File: src/rtl/ppu_pkg.sv
// Shared PPU types: LCD mode encoding, scheduler states and default line timing.
package ppu_pkg;

    typedef enum logic [1:0] {
        HBLANK   = 2'd0,
        VBLANK   = 2'd1,
        OAM_SCAN = 2'd2,
        DRAW     = 2'd3
    } ppu_mode_t;

    typedef enum logic [2:0] {
        ST_OFF,
        ST_SCAN,
        ST_DRAW,
        ST_HBLANK,
        ST_VBLANK
    } sched_state_t;

    localparam int DEF_DOTS_PER_LINE = 456;
    localparam int DEF_MODE2_DOTS    = 80;
    localparam int DEF_VISIBLE_LINES = 144;
    localparam int DEF_TOTAL_LINES   = 154;

    localparam logic [15:0] OAM_START = 16'hFE00;

    function automatic logic ppu_owns_oam(input ppu_mode_t m);
        return (m == OAM_SCAN) || (m == DRAW);
    endfunction

endpackage

File: src/rtl/oam_bus_mux.sv
// Single-port OAM arbiter: the PPU fetcher owns the bus in modes 2/3, the CPU otherwise.
module oam_bus_mux
    import ppu_pkg::*;
(
    input  ppu_mode_t   i_mode,
    input  logic [15:0] i_ppu_a,
    input  logic [15:0] i_cpu_a,
    input  logic [7:0]  i_cpu_din,
    input  logic        i_cpu_wr,
    output logic [7:0]  o_cpu_dout,
    output logic [15:0] o_oam_a,
    output logic [7:0]  o_oam_din,
    output logic        o_oam_wr,
    input  logic [7:0]  i_oam_dout
);

    logic w_ppu_owns;

    assign w_ppu_owns = ppu_owns_oam(i_mode);

    // Locked-out CPU writes vanish and its reads float high.
    assign o_oam_a    = w_ppu_owns ? i_ppu_a : i_cpu_a;
    assign o_oam_wr   = w_ppu_owns ? 1'b0    : i_cpu_wr;
    assign o_oam_din  = w_ppu_owns ? 8'h00   : i_cpu_din;
    assign o_cpu_dout = w_ppu_owns ? 8'hFF   : i_oam_dout;

endmodule

File: src/rtl/ppu_mode_scheduler.sv
// Per-scanline PPU sequencer: dot/line counters, mode FSM with fetcher handshakes,
// status pulses and OAM bus ownership.
module ppu_mode_scheduler
    import ppu_pkg::*;
#(
    parameter int DOTS_PER_LINE = DEF_DOTS_PER_LINE,
    parameter int MODE2_DOTS    = DEF_MODE2_DOTS,
    parameter int VISIBLE_LINES = DEF_VISIBLE_LINES,
    parameter int TOTAL_LINES   = DEF_TOTAL_LINES
) (
    input  logic        clk,
    input  logic        rst,
    input  logic        lcd_en,
    input  logic [7:0]  lyc,
    output logic        mode2_start,
    input  logic        mode2_done,
    output logic        mode3_start,
    input  logic        mode3_done,
    output logic [1:0]  mode,
    output logic [7:0]  ly,
    output logic [8:0]  dot,
    output logic        ly_eq_lyc,
    output logic        vblank_irq,
    output logic        stat_mode_edge,
    output logic        overrun,
    input  logic [15:0] ppu_oam_a,
    input  logic [15:0] cpu_oam_a,
    input  logic [7:0]  cpu_oam_din,
    input  logic        cpu_oam_wr,
    output logic [7:0]  cpu_oam_dout,
    output logic [15:0] oam_a,
    output logic [7:0]  oam_din,
    output logic        oam_wr,
    input  logic [7:0]  oam_dout
);

    localparam logic [8:0] LAST_DOT  = 9'(DOTS_PER_LINE - 1);
    localparam logic [8:0] SCAN_LAST = 9'(MODE2_DOTS - 1);
    localparam logic [7:0] LAST_LINE = 8'(TOTAL_LINES - 1);
    localparam logic [7:0] VIS_LINES = 8'(VISIBLE_LINES);

    sched_state_t r_state;
    ppu_mode_t    r_mode;
    logic [8:0]   r_dot;
    logic [7:0]   r_ly;
    logic         r_m2_seen;
    logic         r_mode2_start;
    logic         r_mode3_start;
    logic         r_ly_eq;
    logic         r_vblank_irq;
    logic         r_stat_edge;
    logic         r_overrun;

    logic         w_line_end;
    logic         w_m2_done_ok;
    logic         w_m3_done_ok;
    logic         w_scan_exit;
    logic [7:0]   w_next_ly;
    logic         w_next_visible;

    assign w_line_end     = (r_dot == LAST_DOT);
    // A done coincident with its own start pulse belongs to no transaction yet.
    assign w_m2_done_ok   = mode2_done && (r_state == ST_SCAN) && !r_mode2_start;
    assign w_m3_done_ok   = mode3_done && (r_state == ST_DRAW) && !r_mode3_start;
    assign w_scan_exit    = (r_dot >= SCAN_LAST) && (r_m2_seen || w_m2_done_ok);
    assign w_next_ly      = (r_ly == LAST_LINE) ? 8'd0 : r_ly + 8'd1;
    assign w_next_visible = (w_next_ly < VIS_LINES);

    always_ff @(posedge clk) begin
        if (rst || !lcd_en) begin
            r_state       <= ST_OFF;
            r_mode        <= HBLANK;
            r_dot         <= '0;
            r_ly          <= '0;
            r_m2_seen     <= 1'b0;
            r_mode2_start <= 1'b0;
            r_mode3_start <= 1'b0;
            r_ly_eq       <= 1'b0;
            r_vblank_irq  <= 1'b0;
            r_stat_edge   <= 1'b0;
            r_overrun     <= 1'b0;
        end else begin
            r_mode2_start <= 1'b0;
            r_mode3_start <= 1'b0;
            r_vblank_irq  <= 1'b0;
            r_stat_edge   <= 1'b0;
            r_overrun     <= 1'b0;
            r_ly_eq       <= (r_ly == lyc);
            if (r_state == ST_OFF) begin
                r_state       <= ST_SCAN;
                r_mode        <= OAM_SCAN;
                r_mode2_start <= 1'b1;
                r_stat_edge   <= 1'b1;
                r_m2_seen     <= 1'b0;
            end else if (w_line_end) begin
                // The line ends regardless of outstanding fetcher work.
                r_dot     <= '0;
                r_ly      <= w_next_ly;
                r_m2_seen <= 1'b0;
                r_overrun <= (r_state == ST_SCAN) || (r_state == ST_DRAW);
                if (w_next_visible) begin
                    r_state       <= ST_SCAN;
                    r_mode        <= OAM_SCAN;
                    r_mode2_start <= 1'b1;
                    r_stat_edge   <= (r_mode != OAM_SCAN);
                end else begin
                    r_state      <= ST_VBLANK;
                    r_mode       <= VBLANK;
                    r_vblank_irq <= (w_next_ly == VIS_LINES);
                    r_stat_edge  <= (r_mode != VBLANK);
                end
            end else begin
                r_dot <= r_dot + 9'd1;
                if (w_m2_done_ok) begin
                    r_m2_seen <= 1'b1;
                end
                if ((r_state == ST_SCAN) && w_scan_exit) begin
                    r_state       <= ST_DRAW;
                    r_mode        <= DRAW;
                    r_mode3_start <= 1'b1;
                    r_stat_edge   <= 1'b1;
                end else if ((r_state == ST_DRAW) && w_m3_done_ok) begin
                    r_state     <= ST_HBLANK;
                    r_mode      <= HBLANK;
                    r_stat_edge <= 1'b1;
                end
            end
        end
    end

    assign mode2_start    = r_mode2_start;
    assign mode3_start    = r_mode3_start;
    assign mode           = r_mode;
    assign ly             = r_ly;
    assign dot            = r_dot;
    assign ly_eq_lyc      = r_ly_eq;
    assign vblank_irq     = r_vblank_irq;
    assign stat_mode_edge = r_stat_edge;
    assign overrun        = r_overrun;

    oam_bus_mux u_oam_bus_mux (
        .i_mode     (r_mode),
        .i_ppu_a    (ppu_oam_a),
        .i_cpu_a    (cpu_oam_a),
        .i_cpu_din  (cpu_oam_din),
        .i_cpu_wr   (cpu_oam_wr),
        .o_cpu_dout (cpu_oam_dout),
        .o_oam_a    (oam_a),
        .o_oam_din  (oam_din),
        .o_oam_wr   (oam_wr),
        .i_oam_dout (oam_dout)
    );

endmodule

File: config.mk
export PLATFORM = asap7
export DESIGN_NAME = ppu_mode_scheduler
export DESIGN_NICKNAME = d
export VERILOG_FILES = /design/src/rtl/ppu_pkg.sv /design/src/rtl/oam_bus_mux.sv /design/src/rtl/ppu_mode_scheduler.sv
export SDC_FILE = /design/constraint.sdc
export NUM_CORES = 1
export LEC_CHECK = 0
export ABC_AREA = 1
export BUFFER_PORTS_ARGS = -buffer_cell BUFx2_ASAP7_75t_R
export CAP_MARGIN = 20
export CORE_ASPECT_RATIO = 1.25
export CORE_MARGIN = 1.2
export CORE_UTILIZATION = 48
export CORNER = TC
export CTS_CLUSTER_SIZE = 12
export DETAILED_ROUTE_END_ITERATION = 10
export PLACE_DENSITY = 0.78
export SYNTH_ARGS = -nofsm -noshare
export SYNTH_HDL_FRONTEND = slang
export SYNTH_SLANG_ARGS = --single-unit
File: constraint.sdc
# times in ps, capacitances in fF
create_clock -name clk -period 690 [get_ports clk]
set_input_delay 69 -clock clk [delete_from_list [all_inputs] [get_ports clk]]
set_output_delay 69 -clock clk [all_outputs]
set_load 1 [all_outputs]
After elaboration in Yosys (flattened, before gate mapping) --
Index checks and enable logic that the tools add are counted. Widths: inputs -> output; s select.
Operators by class: equality and inequality tests 10, bitwise operators 2, muxes and demuxes 25, order comparisons 2, reduce and logical (&&, ||, !) cells 22, add/subtract/negate cells 2
Operators with widths (count):
- $mux 8 | 3
- $eq 8x8->1 const B | 2
- $mux 16 | 1
- $mux 3 | 4
- $mux 1 | 11
- $mux 2 | 5
- $add 9x1->9 const B | 1
- $eq 9x9->1 const B | 1
- $ge 9x7->1 const B | 1
- $mux 9 | 1
- $add 8x1->8 const B | 1
- $eq 8x8->1 | 1
- $lt 8x8->1 const B | 1
- $logic_and 1x1->1 | 7
- $reduce_or 3->1 | 2
- $eq 2x2->1 const B | 2
- $logic_or 1x1->1 | 4
- $reduce_bool 4->1 | 1
- $reduce_or 4->1 | 1
- $eq 3x1->1 const B | 1
- $eq 3x2->1 const B | 1
- $logic_not 1->1 | 3
- $logic_not 3->1 | 1
- $reduce_bool 3->1 | 1
- other kinds (5) | 6
Word-level totals: word-level logic and storage cells 76, bits of input ports 62, bits in registers 29

Longest topological paths before layout --
Gate-level depths: netlist of run 1.
word-level depth 9, gate-level depth with buffers 11, mapped depth without buffers 10

Cells and area by module --
From an unflattened synthesis of run 1, not the netlist that was laid out.
Unflattened totals: cells, all modules 298, area, all modules 34.540 sq um
By module, submodules not included:
- ppu_mode_scheduler | cells an instance 227, area an instance 26.579 sq um, seq. area each 8.456 sq um, times used 1
- oam_bus_mux | cells an instance 71, area an instance 7.961 sq um, seq. area each 0.000 sq um, times used 1

Worst setup path after synthesis of run 1 --
OpenSTA, ideal clock, no wires.
path kind register -> register, from register r_ly[3] (netlist: ly[3]), to register r_state[2], clock period less this slack 281.2 ps, path slack 408.8 ps, library setup time 17.7 ps, cell stages (with the launch flop) 8, required time 672.3 ps, arrival time 263.6 ps, path through DFFHQNx1 > NOR2x1 > NAND3x1 > XOR2x2 > NAND3x1 > AND3x2 > AO21x1 > AND2x2
Between the ends: cells in the longest elaborated chain, start to end 5, elaborated cells on any way between the ends 6, those cells by class 1 x add/sub; 1 x order compare; 1 x eq/ne; 3 x mux
RTL lines:
- from (decl) | RTL line ppu_mode_scheduler.sv:45 | logic [7:0] r_ly;
- from (signal assigned) | RTL line ppu_mode_scheduler.sv:98 | r_ly <= w_next_ly;
- $add 8x1->8 or $eq 8x8->1 (tied branches) | RTL line ppu_mode_scheduler.sv:66 | assign w_next_ly = (r_ly == LAST_LINE) ? 8'd0 : r_ly + 8'd1;
- $mux 8 * | RTL line ppu_mode_scheduler.sv:66
- $lt 8x8->1 * | RTL line ppu_mode_scheduler.sv:67 | assign w_next_visible = (w_next_ly < VIS_LINES);
- $mux 3 * | RTL line ppu_mode_scheduler.sv:101 | if (w_next_visible) begin
- $mux 3 * | RTL line ppu_mode_scheduler.sv:95 | end else if (w_line_end) begin
- to (signal assigned) | RTL line ppu_mode_scheduler.sv:71 | r_state <= ST_OFF;
- to (signal assigned) | RTL line ppu_mode_scheduler.sv:102 | r_state <= ST_SCAN;
- to (signal assigned) | RTL line ppu_mode_scheduler.sv:107 | r_state <= ST_VBLANK;
- to (decl) | RTL line ppu_mode_scheduler.sv:42 | sched_state_t r_state;
Mark *: on every way between the ends. The rest lies on a longest branch, timed or not. A chain may end at the register's enable or synchronous reset.

Worst setup path in the final report of run 1 --
from register r_mode[1] (netlist: mode[1]), to output port cpu_oam_dout[4]
Between the ends: cells in the longest elaborated chain, start to end 3, elaborated cells on any way between the ends 4, those cells by class 2 x eq/ne; 1 x mux; 1 x reduce/logical
RTL lines:
- from (decl) | RTL line ppu_mode_scheduler.sv:43 | ppu_mode_t r_mode;
- from (signal assigned) | RTL line ppu_mode_scheduler.sv:72 | r_mode <= HBLANK;
- from (signal assigned) | RTL line ppu_mode_scheduler.sv:91 | r_mode <= OAM_SCAN;
- from (signal assigned) | RTL line ppu_mode_scheduler.sv:103 | r_mode <= OAM_SCAN;
- $eq 2x2->1 | RTL line ppu_pkg.sv:27 | return (m == OAM_SCAN) || (m == DRAW);
- $logic_or 1x1->1 * | RTL line ppu_pkg.sv:27
- $mux 8 * | RTL line oam_bus_mux.sv:25 | assign o_cpu_dout = w_ppu_owns ? 8'hFF : i_oam_dout;
- to (decl) | RTL line ppu_mode_scheduler.sv:30 | output logic [7:0] cpu_oam_dout,
Marks and branches as above.

==> results of run 1 <==
-- worst paths after layout --
| check | from | slack, ps | end |
|---|---|---|---|
| worst max-delay path | mode[1] | 263 | cpu_oam_dout[4] |
| worst min-delay path | lyc[6] | 53 | ly_eq_lyc |
| worst max register to register | ly[1] | 377 | vblank_irq |
| worst min register to register | ly[3] | 66 | ly[3] |
-- Yosys cell counts, types with 5 or more instances --
library cell / count
AND2x2: 33
AND3x1: 15
AO21x1: 23
AOI21x1: 13
BUFx2: 6
DFFHQNx1: 29
INVx1: 30
INVx2: 10
NAND2x1: 25
NAND2x2: 6
NAND3x1: 5
NOR2x1: 19
NOR2x2: 10
OAI21x1: 5
OR2x2: 8
XOR2x2: 6
-- sequential cells by signal, indices dropped and copies added, names as in the netlist --
register	cells
ly	8
mode3_start	1
mode2_start	1
vblank_irq	1
overrun	1
mode	2
r_state	3
ly_eq_lyc	1
r_m2_seen	1
dot	9
stat_mode_edge	1
-- kinds of logic (layout without fill, tap and decap cells) --
kind of cell    after synthesis  after routing  share of synthesized area
xor+xnor                      6              6                    0.03077
buf+inv                      53            170                    0.09837
simple gates                132            132                     0.4172
flops                        29             29                     0.2704
compound gates               53             53                     0.1832
-- power by group --
group	switching (mW)	leakage (nW)	internal (mW)
clock	0.0187	1.27	0.0249
sequential	0.000959	6.37	0.0498
combinational	0.00932	30.0	0.0152
total	0.0290	37.6	0.0899
-- metal layers --
layer  routed length, µm  up-vias  track usage
M6                     0        0            0
M3                   344      153       0.1691
M2                   226     1284       0.1627
M4                   100       85      0.03683
M7                     0        -            0
M5                    75        0      0.04838
M1                     -     1102            -
-- final cells by class --
class | count | area [µm²]
clock buffers | 7 | 0.9185
fillers | 371 | 19.71
flip-flops and latches | 29 | 8.456
inverters | 43 | 2.143
well taps | 64 | 1.866
repair buffers | 119 | 8.675
clock inverters | 1 | 0.07290
multi-input cells | 191 | 19.74
-- worst min-delay path, cell delays in order --
cell and delay [ps]:
BUFx2 14, XOR2x2 25, AND4x1 14
-- stage by stage --
| step | setup slack, ps | util | hold WS [ps] | cells |
|---|---|---|---|---|
| floorplan | 408.8 | - | 63.24 | 273 |
| global placement | 319.3 | 0.6638 | 66.18 | 446 |
| detailed placement | 317.5 | 0.6638 | 66.97 | 446 |
| CTS | 257.0 | 0.6799 | 51.50 | 454 |
| global route | 229.1 | 0.6799 | 48.49 | 454 |
| finish | 262.9 | 0.6799 | 53.35 | 454 |
==> flow_summary_export.csv, run 1 <==
group,metric,value,unit
cts,hold_buffers,0,
power_and_ir_drop,p_total,118.9,µW
worst_hold_path,hp-class,"primary input to register",
worst_setup_path,cp_data_required_time,621,ps
yosys,synth_nets,335,
grt,grt_pass1_wl,1204,µm
worst_setup_path,worst-path-stages,3,
detailed_routing,vias,2624,
worst_setup_path,slowest_delay,120,ps
sta,fmax,2342,MHz
yosys,async_reset_ff_frac,0,
die,io_pins,120,
sta,fin_crit_sh,0.6189,
cts,path_clk_slew,31,ps
worst_setup_path,slowest_stage,"DFFHQNx1",
cts,numCtsBuffers,5,
cts,cts_root_buffer,"BUFx2",
die,core-area,61.59,µm²
detailed_routing,viasPerCell,5.780,
sta,clock_skew,6.407,ps
worst_hold_path,holdPathStages,3,
power_and_ir_drop,ir_drop,1.194,mV
yosys,synth_area_leaders,"DFFHQNx1 27%, AND2x2 9.2%, NAND2x1 7.0%",
worst_setup_path,cp_num_buf_inv,2,
worst_setup_path,critPathArrivalTime,358,ps
detailed_routing,wirelength,746,µm
yosys,ys_ff_latch,29,
cts,clock-sinks,29,
cts,ctsHtreeMaxLevel,2,
sta,finalSetupViolCount,0,
worst_setup_path,path_class,"register to output port",
placed_design,routabilityCongestion,0.5633,
cts,cts_resized,0,
detailed_routing,drt_first_iter_violations,45,
cts,clk_path_buf_depth,2,
detailed_routing,dr.pass1.iters,4,
die,die_h,11.42,µm
worst_setup_path,cp_top_family,"buffers and inverters",
yosys,synth_top_area_frac,0.2704,
worst_setup_path,end_kind,"output port",
die,dieArea,109.9,µm²
grt,grt-ovfl-total,0,
cells_and_area,area_growth,33.89,%
grt,track_usage,0.08513,
worst_setup_path,cp-start-kind,"register",
cells_and_area,drive_above_1_share,0.5385,
detailed_routing,drc,0,
sta,rsz0062_at_grt,"false",
sta,period_minus_slack,427.1,ps
sta,worst_slew_margin_rel,0.4238,
sta,tns,0,ps
power_and_ir_drop,leakage,37.61,nW
sta,worst_pin_slew,184.4,ps
yosys,ys_types,35,
cells_and_area,stdcell_area,41.87,µm²
cells_and_area,diodes,0,
worst_setup_path,critical_path.max_fanout,27,
run_status,run_status,"finished clean",
cells_and_area,nNetsFinal,451,
cts,cts_tree,"done",
sta,drv_slew,0,
placed_design,port_buffers,119,
yosys,yosysSeqAreaShare,0.2704,
die,fp-row-count,32,
cells_and_area,layout_common_cells,"124 x BUFx2, 33 x AND2x2, 30 x INVx1",
worst_setup_path,ff2ff_path_depth,8,
cells_and_area,mostFrequentLayoutCell,"BUFx2",
die,initial_utilization,0.5078,
detailed_routing,antenna_left,0,
die,die_w,9.619,µm
yosys,synth_top_area_cell,"DFFHQNx1",
power_and_ir_drop,cellPowerDensity,2838,nW/µm²
worst_setup_path,cp_cell_sequence,"INVx1 -> OR2x2 -> BUFx2",
job,maxCapViolCount,0,
yosys,syn_area_per_cell,0.1146,µm²
cts,post-cts-setup-buffers,0,
yosys,synth_area,31.27,µm²
yosys,synth_cells,273,
grt,grt_pass1_vias,2644,
sta,finalHoldViolations,0,
yosys,ys_warn_count,1,
detailed_routing,wl_per_cell,1.643,µm
placed_design,dp_hpwl,658.4,µm
yosys,ys.flop_type,"DFFHQNx1",
grt,grt_max_degree,28,
cts,clock_latency,52,ps
placed_design,place_area,40.88,µm²
Note: power is estimated with default switching activity, not from simulation.
==> run 2: changes to the inputs <==
- clock period: 690 -> 409 ps (I/O delays scaled with it)
==> flow_summary_export.csv, run 2 (synthesis results as in run 1) <==
group,metric,value,unit
cts,clock_latency,49,ps
cells_and_area,nNetsFinal,452,
cts,post-cts-setup-buffers,0,
cts,ctsHtreeMaxLevel,2,
die,fp-row-count,32,
grt,grt-ovfl-total,0,
die,die_w,9.619,µm
worst_setup_path,critPathArrivalTime,347,ps
job,maxCapViolCount,0,
cells_and_area,mostFrequentLayoutCell,"BUFx2",
sta,clock_skew,4.440,ps
detailed_routing,drt_first_iter_violations,12,
worst_hold_path,hp-class,"primary input to register",
detailed_routing,antenna_left,0,
power_and_ir_drop,cellPowerDensity,4191,nW/µm²
worst_setup_path,slowest_delay,87,ps
worst_setup_path,critical_path.max_fanout,7,
detailed_routing,vias,2696,
cells_and_area,drive_above_1_share,0.5385,
placed_design,port_buffers,119,
sta,fmax,3221,MHz
detailed_routing,dr.pass1.iters,2,
detailed_routing,drc,0,
cells_and_area,stdcell_count,454,
power_and_ir_drop,leakage,37.03,nW
sta,finalHoldViolations,0,
detailed_routing,viasPerCell,5.938,
die,io_pins,120,
detailed_routing,dr_wl_m4,88,µm
detailed_routing,wl_m3,347,µm
cells_and_area,nFillCells,386,
worst_setup_path,path_class,"register to register",
worst_setup_path,r2r_slack,99,ps
detailed_routing,wl_per_cell,1.665,µm
cells_and_area,layout_common_cells,"125 x BUFx2, 33 x AND2x2, 30 x INVx1",
worst_setup_path,cp_cell_sequence,"NOR2x2 -> NAND2x2 -> NOR2x2 -> AOI21x1 -> INVx2 -> AOI21x1 -> AND3x2 -> AO21x1 -> AND2x2",
worst_setup_path,end_kind,"register",
die,dieArea,109.9,µm²
sta,period_minus_slack,310.5,ps
die,die_h,11.42,µm
placed_design,dpl.cell_count,447,
cells_and_area,area_growth,32.77,%
cts,numCtsBuffers,5,
cts,cts_tree,"done",
cts,hold_buffers,0,
sta,worst_slew_margin_rel,0.4404,
cts,clock-sinks,29,
worst_setup_path,cp_data_required_time,445,ps
grt,track_usage,0.08280,
sta,rsz0062_at_grt,"false",
sta,tns,0,ps
sta,fin_crit_sh,0.7591,
cells_and_area,largest_reg_flops,9,
die,core-area,61.59,µm²
die,initial_utilization,0.5078,
placed_design,dp_slack,101.4,ps
sta,setup_slack,98.51,ps
sta,drv_slew,0,
detailed_routing,wirelength,756,µm
worst_setup_path,cp-start-kind,"register",
cts,cts_root_buffer,"BUFx2",
placed_design,dp_hpwl,653.2,µm
power_and_ir_drop,ir_drop,1.224,mV
cts,path_clk_slew,28,ps
worst_setup_path,slowest_stage,"DFFHQNx1",
sta,worst_pin_slew,179.1,ps
cts,cts_resized,0,
placed_design,routabilityCongestion,0.5582,
grt,grt_max_degree,28,
run_status,run_status,"finished clean",
grt,grt_pass1_vias,2586,
detailed_routing,wl_m2,248,µm
sta,finalSetupViolCount,0,
cts,clk_path_buf_depth,2,
cells_and_area,diodes,0,
grt,grt_pass1_wl,1178,µm
==> run 2: layer usage <==
metal / part of all wire / track usage
M7: 0 / 0
M6: 0 / 0
M5: 0.095 / 0.04503
M4: 0.12 / 0.02885
M3: 0.46 / 0.1683
M2: 0.33 / 0.1615
==> run 2: layout make-up <==
| type | count | area [µm²] | share of cell area |
|---|---|---|---|
| clock buffer | 7 | 0.5540 | 0.01334 |
| inverter | 43 | 2.143 | 0.05162 |
| multi-input combinational | 191 | 19.74 | 0.4754 |
| sequential | 29 | 8.456 | 0.2037 |
| tap | 64 | 1.866 | 0.04494 |
| timing repair buffer | 120 | 8.763 | 0.2110 |
==> run 2: worst paths after layout <==
kind	from	endpoint	depth (start not counted)
hold reg to reg	ly[3]	ly[3]	1
hold / removal	lyc[6]	ly_eq_lyc	3
setup reg to reg	ly[1]	r_state[2]	9
setup / recovery	ly[1]	r_state[2]	9
==> run 2: through the flow <==
step / hold WS [ps] / area [µm²] / util / power, mW
2_1_floorplan: 62.46 / 31.27 / - / 0.1105
3_3_place_gp: 66.62 / 40.97 / 0.6652 / 0.1308
3_5_place_dp: 67.89 / 40.97 / 0.6652 / 0.1311
4_1_cts: 28.09 / 41.52 / 0.6742 / 0.1749
5_1_grt: 25.35 / 41.52 / 0.6742 / 0.1790
6_report: 29.40 / 41.52 / 0.6742 / 0.1740
==> run 2: report_power, final <==
| group | internal, mW | switching, mW | total [mW] |
|---|---|---|---|
| registers | 0.0841 | 0.000631 | 0.0847 |
| logic | 0.0257 | 0.0168 | 0.0425 |
| clock network | 0.0193 | 0.0275 | 0.0468 |
==> run 2: worst max-delay path, delay by kind of cell (launching register included) <==
kind                   cells  cell delay [ps]
and+or+nand+nor            5              139
buffers and inverters      1               11
DFF                        1               87
AOI/OAI and AO/OA          3               59
==> run 3: changes to the inputs <==
- clock period: 409 -> 318 ps (I/O delays scaled with it)
==> flow_summary_export.csv, run 3 (synthesis results as in run 1) <==
group,metric,value,unit
grt,grt_pass1_wl,1220,µm
worst_setup_path,critPathArrivalTime,336,ps
worst_setup_path,path_class,"register to register",
detailed_routing,wirelength,772,µm
sta,worst_pin_slew,176.1,ps
detailed_routing,antenna_left,0,
placed_design,dp_hpwl,673.4,µm
die,dieArea,109.9,µm²
cts,path_clk_slew,29,ps
cells_and_area,diodes,0,
cts,cts_resized,0,
cells_and_area,stdcell_area,42.52,µm²
detailed_routing,wl_per_cell,1.667,µm
die,io_pins,120,
detailed_routing,vias,2740,
power_and_ir_drop,leakage,39.08,nW
placed_design,place_area,41.67,µm²
cts,hold_buffers,0,
cells_and_area,seq_area,8.456,µm²
worst_hold_path,hp-class,"primary input to register",
cells_and_area,largest_reg_flops,9,
cells_and_area,mostFrequentLayoutCell,"BUFx2",
worst_setup_path,slowest_delay,79,ps
sta,clock_skew,5.417,ps
worst_setup_path,cp-start-kind,"register",
detailed_routing,drc,0,
sta,fin_crit_sh,0.9426,
detailed_routing,dr.pass1.iters,3,
sta,period_minus_slack,299.8,ps
cells_and_area,layout_common_cells,"125 x BUFx2, 33 x AND2x2, 30 x INVx1",
die,fp-row-count,32,
grt,grt_max_degree,28,
detailed_routing,viasPerCell,5.918,
die,core-area,61.59,µm²
sta,rsz0062_at_grt,"false",
worst_setup_path,end_kind,"register",
worst_setup_path,cp_data_required_time,354,ps
run_status,run_status,"finished clean",
cts,numCtsBuffers,5,
placed_design,port_buffers,119,
cells_and_area,multi_input_area,19.74,µm²
detailed_routing,drt_first_iter_violations,21,
die,die_h,11.42,µm
cts,cts_tree,"done",
grt,grt-ovfl-total,0,
worst_setup_path,cp_cell_sequence,"NOR2x2 -> NAND2x2 -> NOR2x2 -> AOI21x1 -> INVx2 -> AOI21x1 -> AND3x2 -> AO21x1 -> AND2x2",
cells_and_area,area_growth,35.94,%
die,initial_utilization,0.5078,
cells_and_area,nFillCells,357,
cts,clock_latency,50,ps
cts,post-cts-setup-buffers,0,
die,die_w,9.619,µm
cells_and_area,drive_above_1_share,0.5489,
grt,track_usage,0.08578,
sta,holdWs,19.41,ps
sta,finalSetupViolCount,0,
cts,clock-sinks,29,
power_and_ir_drop,p_total,245.2,µW
sta,fmax,3336,MHz
job,maxCapViolCount,0,
power_and_ir_drop,cellPowerDensity,5768,nW/µm²
grt,grt_pass1_vias,2694,
sta,worst_slew_margin_rel,0.4497,
cells_and_area,nNetsFinal,460,
cts,clk_path_buf_depth,2,
sta,finalHoldViolations,0,
worst_setup_path,critical_path.max_fanout,4,
power_and_ir_drop,ir_drop,2.508,mV
sta,drv_slew,0,
placed_design,routabilityCongestion,0.5597,
cts,ctsHtreeMaxLevel,2,
cts,cts_root_buffer,"BUFx2",
worst_setup_path,slowest_stage,"DFFHQNx1",
sta,tns,0,ps
==> run 3: changes by cell type in the layout (fill, tap and decap cells not counted), sizes merged <==
| cell | previous run | this run |
|---|---|---|
| BUF | 127 | 136 |
==> run 3: metal layers <==
layer,wire (µm),track usage
M2,254,0.1648
M3,364,0.1809
M4,88,0.03075
M5,66,0.03982
M6,0,0
M7,0,0
==> run 3: layout make-up <==
class / instances / share of cell area
Inverter: 43 / 0.05041
Timing Repair Buffer: 128 / 0.2226
Tap cell: 64 / 0.04390
Multi-Input combinational cell: 191 / 0.4643
Clock buffer: 8 / 0.01989
Sequential cell: 29 / 0.1989
==> run 3: worst paths after layout <==
check             startpoint         end  slack (ps)  cells past startpoint
hold / removal        lyc[6]   ly_eq_lyc          19                      3
setup reg to reg       ly[0]  r_state[2]          18                      9
hold reg to reg        ly[3]       ly[3]          64                      1
setup / recovery       ly[0]  r_state[2]          18                      9
==> run 3: where the power goes <==
part | switching [mW] | internal [mW] | total [mW]
Clock | 0.0362 | 0.0452 | 0.0813
Combinational | 0.0217 | 0.0333 | 0.0550
Sequential | 0.000792 | 0.108 | 0.109
==> run 3: metrics by stage <==
| step | utilization | setup slack [ps] | instances |
|---|---|---|---|
| floorplan | - | 36.76 | 273 |
| global placement | 0.6766 | 27.84 | 455 |
| detailed placement | 0.6766 | 22.64 | 455 |
| CTS | 0.6903 | 18.98 | 463 |
| global route | 0.6903 | 6.434 | 463 |
| finish | 0.6903 | 18.24 | 463 |
==> run 3: worst max-delay path, delay by kind of cell, from the launching register on <==
kind                   cells  cell delay [ps]
AO/OA/AOI/OAI              3               58
buffers and inverters      1               10
flip-flops                 1               79
AND/OR/NAND/NOR            5              137
